### src/rtl/hazard_scoreboard_unit.sv
// -----------------------------------------------------------------------------
// hazard_scoreboard_unit
//
// Decode-stage hazard detection and operand forwarding. It also holds a
// single-entry scoreboard for one non-pipelined long-latency unit (mul/div)
// that has a fixed latency.
//
// Ports
//   clk, resetn            clock, asynchronous active-low reset
//   reg_rdata              regfile read data, one DATA_W slice per source
//   de_src_addr            decode source register addresses (ADDR_W per source)
//   de_src_used            source i is really read by the decode instruction
//   de_valid               decode stage holds a valid instruction
//   de_dest_wen            decode instruction writes a register via normal pipe
//   de_long_issue          decode instruction is a long-unit op
//   de_dest_addr           decode destination register
//   exe_* / mem_* / wb_*   in-flight writer info per pipeline stage
//   exe_mem_read           exe-stage instruction is a load
//   lu_wdata               long-unit result, valid when the countdown is at 1
//   de_src_data            forwarded operand per source
//   stall                  hold IF/DE and inject a bubble into EXE
//   long_busy              long unit is counting down
//   long_wb_en             long result writes the regfile this cycle
//   long_wb_addr           long result destination register
// -----------------------------------------------------------------------------
module hazard_scoreboard_unit #(
    parameter int DATA_W   = 32,
    parameter int ADDR_W   = 5,
    parameter int NUM_SRC  = 2,
    parameter int LONG_LAT = 4,
    parameter int CNT_W    = $clog2(LONG_LAT + 1)
) (
    input  logic                        clk,
    input  logic                        resetn,
    input  logic [NUM_SRC*DATA_W-1:0]   reg_rdata,
    input  logic [NUM_SRC*ADDR_W-1:0]   de_src_addr,
    input  logic [NUM_SRC-1:0]          de_src_used,
    input  logic                        de_valid,
    input  logic                        de_dest_wen,
    input  logic                        de_long_issue,
    input  logic [ADDR_W-1:0]           de_dest_addr,
    input  logic                        exe_reg_en,
    input  logic [ADDR_W-1:0]           exe_reg_waddr,
    input  logic [DATA_W-1:0]           exe_reg_wdata,
    input  logic                        exe_mem_read,
    input  logic                        mem_reg_en,
    input  logic [ADDR_W-1:0]           mem_reg_waddr,
    input  logic [DATA_W-1:0]           mem_reg_wdata,
    input  logic                        wb_reg_en,
    input  logic [ADDR_W-1:0]           wb_reg_waddr,
    input  logic [DATA_W-1:0]           wb_reg_wdata,
    input  logic [DATA_W-1:0]           lu_wdata,
    output logic [NUM_SRC*DATA_W-1:0]   de_src_data,
    output logic                        stall,
    output logic                        long_busy,
    output logic                        long_wb_en,
    output logic [ADDR_W-1:0]           long_wb_addr
);

    localparam logic [ADDR_W-1:0] ZERO_ADDR = {ADDR_W{1'b0}};
    localparam logic [CNT_W-1:0]  CNT_ZERO  = {CNT_W{1'b0}};
    localparam logic [CNT_W-1:0]  CNT_ONE   = CNT_W'(1);
    localparam logic [CNT_W-1:0]  CNT_LOAD  = CNT_W'(LONG_LAT);

    // Scoreboard state
    logic               pend_valid_r;
    logic [ADDR_W-1:0]  pend_addr_r;
    logic [CNT_W-1:0]   long_cnt_r;

    logic               cnt_one_s;
    logic               cnt_gt1_s;
    logic               long_fwd_s;
    logic               exe_wr_s;
    logic               mem_wr_s;
    logic               wb_wr_s;
    logic [NUM_SRC-1:0] load_use_vec_s;
    logic [NUM_SRC-1:0] raw_long_vec_s;
    logic               waw_long_s;
    logic               struct_long_s;
    logic               stall_s;
    logic               issue_s;

    assign cnt_one_s  = (long_cnt_r == CNT_ONE);
    assign cnt_gt1_s  = (long_cnt_r > CNT_ONE);
    // Result is on lu_wdata exactly in the last countdown cycle.
    assign long_fwd_s = pend_valid_r & cnt_one_s;

    // A stage is a forwarding candidate only when it writes a non-zero register.
    assign exe_wr_s = exe_reg_en & (exe_reg_waddr != ZERO_ADDR);
    assign mem_wr_s = mem_reg_en & (mem_reg_waddr != ZERO_ADDR);
    assign wb_wr_s  = wb_reg_en  & (wb_reg_waddr  != ZERO_ADDR);

    for (genvar g = 0; g < NUM_SRC; g++) begin : g_src
        logic [ADDR_W-1:0] src_addr_s;
        logic              src_nz_s;
        logic              long_hit_s;
        logic              exe_hit_s;
        logic              mem_hit_s;
        logic              wb_hit_s;
        logic [DATA_W-1:0] fwd_data_s;

        assign src_addr_s = de_src_addr[g*ADDR_W +: ADDR_W];
        assign src_nz_s   = (src_addr_s != ZERO_ADDR);
        assign long_hit_s = long_fwd_s & src_nz_s & (src_addr_s == pend_addr_r);
        assign exe_hit_s  = exe_wr_s & (src_addr_s == exe_reg_waddr);
        assign mem_hit_s  = mem_wr_s & (src_addr_s == mem_reg_waddr);
        assign wb_hit_s   = wb_wr_s  & (src_addr_s == wb_reg_waddr);

        // Operand select: the long result wins because the WAW stall makes
        // every exe/mem/wb writer of pend_addr at that point older than it.
        always_comb begin
            if (long_hit_s) begin
                fwd_data_s = lu_wdata;
            end else if (exe_hit_s) begin
                fwd_data_s = exe_reg_wdata;
            end else if (mem_hit_s) begin
                fwd_data_s = mem_reg_wdata;
            end else if (wb_hit_s) begin
                fwd_data_s = wb_reg_wdata;
            end else begin
                fwd_data_s = reg_rdata[g*DATA_W +: DATA_W];
            end
        end

        assign de_src_data[g*DATA_W +: DATA_W] = fwd_data_s;

        // Unused sources are masked so they never raise a false stall.
        assign load_use_vec_s[g] = de_src_used[g] & exe_mem_read & exe_hit_s;
        assign raw_long_vec_s[g] = de_src_used[g] & pend_valid_r & cnt_gt1_s &
                                   src_nz_s & (src_addr_s == pend_addr_r);
    end

    assign waw_long_s    = de_dest_wen & pend_valid_r & cnt_gt1_s &
                           (de_dest_addr != ZERO_ADDR) & (de_dest_addr == pend_addr_r);
    // At count 1 the old op retires this cycle, so back-to-back issue is allowed.
    assign struct_long_s = de_long_issue & cnt_gt1_s;

    assign stall_s = de_valid & ((|load_use_vec_s) | (|raw_long_vec_s) |
                                 waw_long_s | struct_long_s);
    assign issue_s = de_valid & de_long_issue & ~stall_s;

    // Scoreboard: load on issue, otherwise count down and retire at zero.
    always_ff @(posedge clk or negedge resetn) begin
        if (!resetn) begin
            pend_valid_r <= 1'b0;
            pend_addr_r  <= ZERO_ADDR;
            long_cnt_r   <= CNT_ZERO;
        end else if (issue_s) begin
            pend_valid_r <= (de_dest_addr != ZERO_ADDR);
            pend_addr_r  <= de_dest_addr;
            long_cnt_r   <= CNT_LOAD;
        end else if (long_cnt_r != CNT_ZERO) begin
            long_cnt_r <= long_cnt_r - CNT_ONE;
            if (cnt_one_s) begin
                pend_valid_r <= 1'b0;
            end else begin
                pend_valid_r <= pend_valid_r;
            end
        end else begin
            pend_valid_r <= 1'b0;
        end
    end

    assign stall        = stall_s;
    assign long_busy    = (long_cnt_r != CNT_ZERO);
    assign long_wb_en   = long_fwd_s;
    assign long_wb_addr = pend_addr_r;

endmodule

### config.mk
export PLATFORM = asap7
export DESIGN_NAME = hazard_scoreboard_unit
export DESIGN_NICKNAME = d
export VERILOG_FILES = /design/src/rtl/hazard_scoreboard_unit.sv
export SDC_FILE = /design/constraint.sdc
export NUM_CORES = 1
export LEC_CHECK = 0
export ABC_AREA = 1
export BUFFER_PORTS_ARGS = -buffer_cell BUFx2_ASAP7_75t_R
export CAP_MARGIN = 5
export CORE_MARGIN = 1
export CORE_UTILIZATION = 27
export CORNER = BC
export DETAILED_ROUTE_END_ITERATION = 8
export SETUP_SLACK_MARGIN = 2.0
export SYNTH_ARGS = -nofsm -noshare
export SYNTH_HDL_FRONTEND = slang
export SYNTH_SLANG_ARGS = --single-unit
### constraint.sdc
# times in ps, capacitances in fF
create_clock -name clk -period 510 [get_ports clk]
set_input_delay 51 -clock clk [delete_from_list [all_inputs] [get_ports clk]]
set_output_delay 51 -clock clk [all_outputs]
set_load 3 [all_outputs]
==> results.py, run 1 <==
metrics = {
    "status": {
        "status": "completed",
    },
    "global_route": {
        "grt_max_degree": 65,
        "grt_overflow": 0,
        "grt_pass1_wl_um": 4310,
        "grt_use_total_pct": 8.83,
        "first_global_vias": 7738,
    },
    "worst_setup_path": {
        "critPathMaxFanout": 36,
        "start_kind": "register",
        "worstPathArrival_ps": 324,
        "worstSetupPathType": "reg2out",
        "worst_ep_required_time_ps": 459,
        "worst_setup_path_end_kind": "primary output",
    },
    "finish": {
        "fill_cells": 1609,
        "drive_gt1_share_pct": 42.5,
        "nets": 1291,
        "layout_commonest_cell": "BUFx2",
        "syn_to_final_growth_pct": 25.2,
        "final_core_util_pct": 34.1,
        "final_cell_area_um2": 106,
        "n_antenna_cell": 0,
        "final_cell_mix": "BUFx2 (305), AO21x1 (129), NAND2x1 (122)",
    },
    "timing": {
        "rsz0062_at_grt": "false",
        "tns_ps": 0,
        "fmax_ghz": 2.67,
        "worst_slew_pin_slew_ps": 221,
        "skew_ps": 1.07,
        "setup_viol": 0,
        "final.min_clock_period_ps": 375,
        "worst_slack_ps": 135,
        "period_share_pct": 73.5,
        "slew_headroom_pct": 31.0,
        "finalHoldViolCount": 0,
        "finalMaxSlewViolations": 0,
    },
    "clock_tree": {
        "htreeDepth": 1,
        "clk_latency_ps": 35,
        "cts_resized": 0,
        "cts_tree": "done",
        "path_clk_slew_ps": 10,
        "cts_setup_buffers": 0,
        "clock_sinks": 9,
        "cts_buffers": 3,
        "clockBufferDepth": 2,
        "cts-root-buf": "BUFx4",
        "cts.hold.buffers_added": 0,
    },
    "synth": {
        "synthArstFlopShare_pct": 100,
        "syn_area_um2": 84.5,
        "ys_warn_count": 1,
        "synth.distinct_cells": 31,
        "synthCells": 791,
        "ys_seq_area_share_pct": 4.04,
        "yosys_register_bits": 9,
        "ys_dominant_reg_cell": "DFFASRHQNx1",
        "synth.avg_cell_area_um2": 0.107,
    },
    "power": {
        "power.density_nw_per_um2": 4040,
        "ir_worst_vdd_v": 0.00161,
        "power.leakage_nw": 74.1,
    },
    "routing": {
        "detail_route.wl_per_cell_um": 2.44,
        "routed_wl_um": 2890,
        "final_antenna_net_count": 0,
        "vias_per_cell": 6.76,
        "vias": 8022,
        "dr.pass1.iters": 4,
        "route.detailed.drc": 0,
        "drt-initial-drc-count": 118,
    },
    "placement": {
        "dpl.hpwl_um": 2390,
        "place.gp.congestion": 0.610,
        "placed_cell_area_um2": 105,
        "pre_cts_slack_ps": 137,
        "io_buffers": 304,
    },
    "floorplan": {
        "core_um2": 310,
        "chipWidth_um": 19.7,
        "num_rows": 65,
        "start_util_pct": 27.3,
        "io_pins": 305,
        "die_area_um2": 388,
        "dieHeight_um": 19.7,
    },
    "worst_hold_path": {
        "hp-class": "in2async",
    },
    "flow_run": {
        "maxCapViolations": 0,
    },
}
-- critical path, stage by stage (launching register included) --
cell         delay (ps)
DFFASRHQNx1          58
XOR2x2               32
NAND3x1               8
NOR2x1               11
AND3x2               62
BUFx3                43
AO21x1               21
OAI21x1               7
BUFx2                18
-- metrics by stage --
stage | total power, mW | hold WS, ps | cells
finish | 0.428 | 13.6 | 1187
global route | 0.445 | 14.9 | 1187
CTS | 0.429 | 14.3 | 1187
detailed placement | 0.402 | 45.1 | 1183
global placement | 0.401 | 44.9 | 1183
floorplan | 0.297 | 34.1 | 799
-- power by group --
group | total, mW | internal [mW] | switching (mW)
registers | 0.0605 | 0.0419 | 0.0186
logic | 0.341 | 0.161 | 0.180
clock network | 0.0263 | 0.0165 | 0.00982
total | 0.428 | 0.219 | 0.208
-- synth_stat cells (3+ instances only) --
cell	n	area [um2]
NAND2x1	122	10.7
AOI21x1	66	7.70
AO21x1	129	11.3
BUFx6f	6	0.875
NAND2x2	62	9.04
NAND3x1	14	2.25
BUFx8	3	0.525
BUFx3	9	0.787
AND2x2	12	1.05
BUFx4f	3	0.350
INVx1	47	2.06
XOR2x2	31	4.97
AND3x1	8	0.700
OAI21x1	104	12.1
XNOR2x2	8	1.28
NOR2x2	4	0.583
NOR3x1	6	0.962
DFFASRHQNx1	9	3.41
BUFx2	35	2.55
NOR2x1	94	8.22
BUFx12f	6	1.57
-- layer usage --
metal	wire, um	global-route usage, %	up-vias	part of all wire (%)
M1	-	-	3107	-
M2	1080	20.6	4121	37
M3	1240	16.0	594	43
M4	323	2.74	200	11
M5	245	3.97	0	8.5
M6	0	0	0	0
M7	0	0	-	0
-- cell families (layout without fill, tap and decap cells) --
family	after synthesis	count (layout)	synth area share, %
other cells	1	9	0.0518
xor+xnor	42	42	8.02
flops	9	9	4.04
buf+inv	113	371	10.7
compound gates	301	301	37.1
simple gates	325	325	40.2
-- final timing paths --
| path | from | endpoint | slack, ps | cells past startpoint |
|---|---|---|---|---|
| setup reg to reg | long_cnt_r[2]$_DFFE_PN0P_ | long_wb_addr[2]$_DFFE_PN0P_ | 295 | 9 |
| hold reg to reg | long_cnt_r[2]$_DFFE_PN0P_ | long_cnt_r[2]$_DFFE_PN0P_ | 46 | 1 |
| hold / removal | resetn | long_cnt_r[2]$_DFFE_PN0P_ | 14 | 1 |
| min in group clk | de_dest_addr[4] | long_wb_addr[4]$_DFFE_PN0P_ | 36 | 3 |
| setup / recovery | long_wb_addr[3]$_DFFE_PN0P_ | de_src_data[43] | 135 | 8 |
| max in group asynchronous | resetn | long_wb_addr[4]$_DFFE_PN0P_ | 486 | 1 |
-- layout make-up --
cell class | instances | area (um2) | area share, %
Multi-Input combinational cell | 668 | 72.1 | 68.1
Sequential cell | 9 | 3.41 | 3.22
Clock buffer | 4 | 0.379 | 0.358
Inverter | 51 | 2.36 | 2.23
Timing Repair Buffer | 316 | 23.4 | 22.1
Tie cell | 9 | 0.394 | 0.372
Tap cell | 130 | 3.79 | 3.58
-- state kept, by name, indices dropped and copies added, names as in the netlist --
signal and flops:
long_cnt_r 3, pend_valid_r 1, long_wb_addr 5
(Power assumes the default switching activity.)
==> run 2, diff against run 1 <==
Clock period 510 ps to 320 ps, I/O delays scaled along.
==> run 2 against run 1 <==
  * Hold slack worse by 7.4 ps
  * Critical path depth up 2
  * Cell count up 1.4%
  * Non-clock buffer count up 17
  * First-iteration DRC count down 46%
  * Wire length down 1.1%
  * Clock skew up 0.30 ps
  * Register-to-register slack worse by 190 ps
  * Final area up 2.1%
  * Sequential power up 56%
  * Sequential share of layout area down 0.065 points
  * Total power up 60%
  * Critical path type is now in2out
==> results.py, run 2 (synthesis results as in run 1) <==
metrics = {
    "status": {
        "status": "completed",
    },
    "global_route": {
        "grt_use_total_pct": 8.69,
        "grt_pass1_wl_um": 4240,
        "grt_overflow": 0,
        "grt_max_degree": 65,
        "first_global_vias": 7749,
    },
    "routing": {
        "dr.pass1.iters": 4,
        "vias_per_cell": 6.61,
        "vias": 7964,
        "detail_route.wl_per_cell_um": 2.37,
        "routedLengthm2_um": 1070,
        "route.detailed.drc": 0,
        "routed_wl_um": 2860,
        "drt-initial-drc-count": 64,
        "wl_m4_um": 317,
        "wl_m3_um": 1220,
        "final_antenna_net_count": 0,
    },
    "clock_tree": {
        "cts_buffers": 3,
        "cts-root-buf": "BUFx4",
        "cts_resized": 0,
        "path_clk_slew_ps": 11,
        "clk_latency_ps": 35,
        "clock_sinks": 9,
        "clockBufferDepth": 2,
        "cts_tree": "done",
        "htreeDepth": 1,
    },
    "worst_setup_path": {
        "critPathMaxFanout": 64,
        "crit_slowest_cell": "AO21x1",
        "max_stage_delay_ps": 37,
        "worstPathArrival_ps": 275,
        "critPathBufInv": 3,
        "worstSetupPathType": "in2out",
        "worst_setup_path_end_kind": "primary output",
        "crit_family": "simple AND/OR/NAND/NOR gates",
        "worst_ep_required_time_ps": 288,
        "start_kind": "primary input",
        "worstPathCellList": "BUFx2 -> XNOR2x2 -> NAND3x1 -> NOR2x1 -> NAND2x2 -> INVx4 -> AO21x1 -> NOR2x1 -> OAI21x1 -> BUFx2",
    },
    "timing": {
        "finalHoldViolCount": 0,
        "fin_hold_ws_ps": 6.24,
        "period_share_pct": 95.9,
        "finalMaxSlewViolations": 0,
        "tns_ps": 0,
        "final.min_clock_period_ps": 307,
        "slew_headroom_pct": 39.5,
        "skew_ps": 1.37,
        "worst_slew_pin_slew_ps": 194,
        "fmax_ghz": 3.26,
        "rsz0062_at_grt": "false",
        "setup_viol": 0,
    },
    "floorplan": {
        "num_rows": 65,
        "core_um2": 310,
        "chipWidth_um": 19.7,
        "start_util_pct": 27.3,
        "io_pins": 305,
        "dieHeight_um": 19.7,
        "die_area_um2": 388,
    },
    "flow_run": {
        "maxCapViolations": 0,
    },
    "finish": {
        "n_antenna_cell": 0,
        "final_cell_mix": "BUFx2 (306), AO21x1 (129), NAND2x1 (122)",
        "nets": 1308,
        "layout_commonest_cell": "BUFx2",
        "largest_reg_flops": 5,
        "syn_to_final_growth_pct": 27.8,
        "drive_gt1_share_pct": 43.4,
    },
    "placement": {
        "dpl.hpwl_um": 2420,
        "place.gp.congestion": 0.588,
        "io_buffers": 304,
    },
    "power": {
        "power.leakage_nw": 77.2,
        "power.density_nw_per_um2": 6350,
        "ir_worst_vdd_v": 0.00232,
    },
    "worst_hold_path": {
        "hp-class": "in2async",
    },
}
-- run 2: per-stage QoR --
step	worst slack, ps	power (mW)	area, um2	utilization (%)	cells
floorplan	95.4	0.473	84.9	-	799
global placement	45.5	0.645	108	34.7	1199
detailed placement	44.5	0.647	108	34.7	1199
CTS	20.6	0.690	108	34.8	1204
global route	12.1	0.713	108	34.8	1204
finish	13.2	0.686	108	34.8	1204
-- run 2: cell type report --
cell class / instances / area [um2]
fillers: 1607 / 202
multi-input cells: 668 / 72.1
repair buffers: 333 / 25.6
well taps: 130 / 3.79
flip-flops and latches: 9 / 3.41
inverters: 51 / 2.36
tie cells: 9 / 0.394
clock buffers: 4 / 0.379
-- run 2: path summary, 6_finish.rpt --
check                                          startpoint                           to  slack (ps)  cells past startpoint
max in group asynchronous                          resetn    long_cnt_r[0]$_DFFE_PN0P_         304                      2
worst max-delay path                       de_src_addr[8]              de_src_data[58]          13                     10
min in group clk                          de_dest_addr[4]  long_wb_addr[4]$_DFFE_PN0P_          17                      3
worst min register to register  long_cnt_r[2]$_DFFE_PN0P_    long_cnt_r[2]$_DFFE_PN0P_          46                      1
worst max register to register  long_cnt_r[2]$_DFFE_PN0P_  long_wb_addr[1]$_DFFE_PN0P_         106                      9
worst min-delay path                               resetn  long_wb_addr[2]$_DFFE_PN0P_           6                      2
-- run 2: worst register-to-register path: stages (launching register included) --
cell and delay [ps]:
DFFASRHQNx1 54, NAND2x2 25, AND3x1 23, AND2x2 15
NAND2x1 10, NAND2x1 13, NOR2x1 9, NAND2x1 27
OAI21x1 15, NAND2x1 11
-- run 2: layer usage --
layer / share of wire [%] / GRT usage [%]
M7: 0 / 0
M4: 11 / 2.81
M2: 37 / 19.8
M5: 8.9 / 4.18
M3: 43 / 15.9
M6: 0 / 0
-- run 2: what timing repair did --
item,4_1_cts,5_1_grt
hold buffers,1,0
hold endpoints to repair,9,0
setup buffers,0,0
-- run 2: power breakdown --
group          internal, mW  switching [mW]
Sequential           0.0668          0.0274
Combinational         0.259           0.291
Clock                0.0263          0.0156
Total                 0.352           0.334
==> run 3, diff against run 2 <==
Settings changed: HOLD_SLACK_MARGIN set to 10.0.
==> run 3 against run 2 <==
  * Sequential share of layout area hardly changed
  * Sequential power barely moved
  * Worst setup slack got worse by 0.12 ps
  * Combinational power is essentially flat
  * Fmax about the same
  * Die area stayed put
  * Global-route usage is essentially flat
  * Clock skew hardly changed
  * Total power is essentially flat
  * Core utilization is essentially flat
  * Flip-flop and latch count unchanged
  * First-iteration DRC count decreased by 1.6%
==> results.py, run 3 (synthesis results as in run 1) <==
metrics = {
    "status": {
        "status": "completed",
    },
    "clock_tree": {
        "path_clk_slew_ps": 11,
        "clock_sinks": 9,
        "cts_resized": 0,
        "clk_latency_ps": 35,
        "cts_setup_buffers": 0,
        "cts_buffers": 3,
        "htreeDepth": 1,
        "clockBufferDepth": 2,
        "cts-root-buf": "BUFx4",
        "cts_tree": "done",
    },
    "power": {
        "power.leakage_nw": 77.3,
        "ir_worst_vdd_v": 0.00232,
        "power.density_nw_per_um2": 6350,
    },
    "timing": {
        "slew_headroom_pct": 40.1,
        "finalMaxSlewViolations": 0,
        "tns_ps": 0,
        "worst_slew_pin_slew_ps": 192,
        "finalHoldViolCount": 0,
        "skew_ps": 1.36,
        "fmax_ghz": 3.26,
        "rsz0062_at_grt": "false",
        "period_share_pct": 95.9,
        "final.min_clock_period_ps": 307,
        "setup_viol": 0,
    },
    "placement": {
        "placed_cell_area_um2": 108,
        "io_buffers": 304,
        "place.gp.congestion": 0.588,
        "dpl.hpwl_um": 2420,
    },
    "routing": {
        "routedLengthm2_um": 1060,
        "detail_route.wl_per_cell_um": 2.37,
        "vias": 7967,
        "wl_m3_um": 1210,
        "route.detailed.drc": 0,
        "vias_per_cell": 6.61,
        "dr.pass1.iters": 3,
        "routed_wl_um": 2850,
        "final_antenna_net_count": 0,
        "drt-initial-drc-count": 63,
        "wl_m4_um": 325,
    },
    "global_route": {
        "grt_max_degree": 65,
        "grt_use_total_pct": 8.69,
        "first_global_vias": 7754,
        "grt_pass1_wl_um": 4240,
        "grt_overflow": 0,
    },
    "worst_setup_path": {
        "start_kind": "primary input",
        "worstPathArrival_ps": 275,
        "crit_slowest_cell": "AO21x1",
        "max_stage_delay_ps": 37,
        "worst_setup_path_end_kind": "primary output",
        "worst_ep_required_time_ps": 288,
        "critPathMaxFanout": 64,
        "worstPathCellList": "BUFx2 -> XNOR2x2 -> NAND3x1 -> NOR2x1 -> NAND2x2 -> INVx4 -> AO21x1 -> NOR2x1 -> OAI21x1 -> BUFx2",
        "worstSetupPathType": "in2out",
    },
    "floorplan": {
        "die_area_um2": 388,
        "num_rows": 65,
        "core_um2": 310,
        "dieHeight_um": 19.7,
        "start_util_pct": 27.3,
        "chipWidth_um": 19.7,
        "io_pins": 305,
    },
    "finish": {
        "layout_commonest_cell": "BUFx2",
        "final_cell_mix": "BUFx2 (307), AO21x1 (129), NAND2x1 (122)",
        "final_core_util_pct": 34.9,
        "final_cell_area_um2": 108,
        "drive_gt1_share_pct": 43.4,
        "largest_reg_flops": 5,
        "nets": 1309,
        "syn_to_final_growth_pct": 27.9,
        "n_antenna_cell": 0,
    },
    "flow_run": {
        "maxCapViolations": 0,
    },
    "worst_hold_path": {
        "hp-class": "in2reg",
    },
}
==> run 3: final timing paths <==
kind,from,endpoint,slack [ps],cells after the start
max,de_src_addr[8],de_src_data[58],13,10
min,de_dest_addr[4],long_wb_addr[4]$_DFFE_PN0P_,17,3
max reg2reg,long_cnt_r[2]$_DFFE_PN0P_,long_wb_addr[3]$_DFFE_PN0P_,106,9
min reg2reg,long_cnt_r[2]$_DFFE_PN0P_,long_cnt_r[2]$_DFFE_PN0P_,46,1
max in group asynchronous,resetn,long_cnt_r[0]$_DFFE_PN0P_,292,3
min in group asynchronous,resetn,long_wb_addr[2]$_DFFE_PN0P_,18,3
==> run 3: power breakdown <==
group	total (mW)	switching [mW]	internal, mW
Clock	0.0418	0.0155	0.0263
Sequential	0.0943	0.0274	0.0668
Combinational	0.550	0.291	0.259
==> run 3: through the flow <==
stage          hold WS [ps]  cells  power (mW)  setup slack [ps]
3_3_place_gp           37.0   1199       0.645              45.5
5_1_grt                17.3   1205       0.713              12.1
6_report               17.1   1205       0.686              13.0
4_1_cts                16.8   1205       0.691              20.6
3_5_place_dp           37.0   1199       0.647              44.5
2_1_floorplan          15.1    799       0.473              95.4
==> run 3: cell type report <==
cell class | instances | area [um2]
Tap cell | 130 | 3.79
Multi-Input combinational cell | 668 | 72.1
Tie cell | 9 | 0.394
Inverter | 51 | 2.36
Timing Repair Buffer | 334 | 25.6
Clock buffer | 4 | 0.379
Sequential cell | 9 | 3.41
Fill cell | 1607 | 202
==> run 3: worst max-delay path, delay by kind of cell <==
family                    cells  cell delay [ps]
AOI/OAI and AO/OA             2               45
buffers and inverters         3               55
xor gates and xnor gates      1               29
and+or+nand+nor               4               55
==> run 3: metal layers <==
metal,vias to the layer above,share of wire [%],GRT usage (%)
M1,3142,-,-
M2,4052,37,19.8
M3,582,42,15.9
M4,191,11,2.81
M5,0,8.9,4.18
M6,0,0,0
M7,-,0,0
==> run 3: what timing repair did <==
action / in CTS / in global routing
hold buffers: 2 / 0
endpoints found under the setup margin: 0 / 0
hold endpoints to repair: 9 / 0
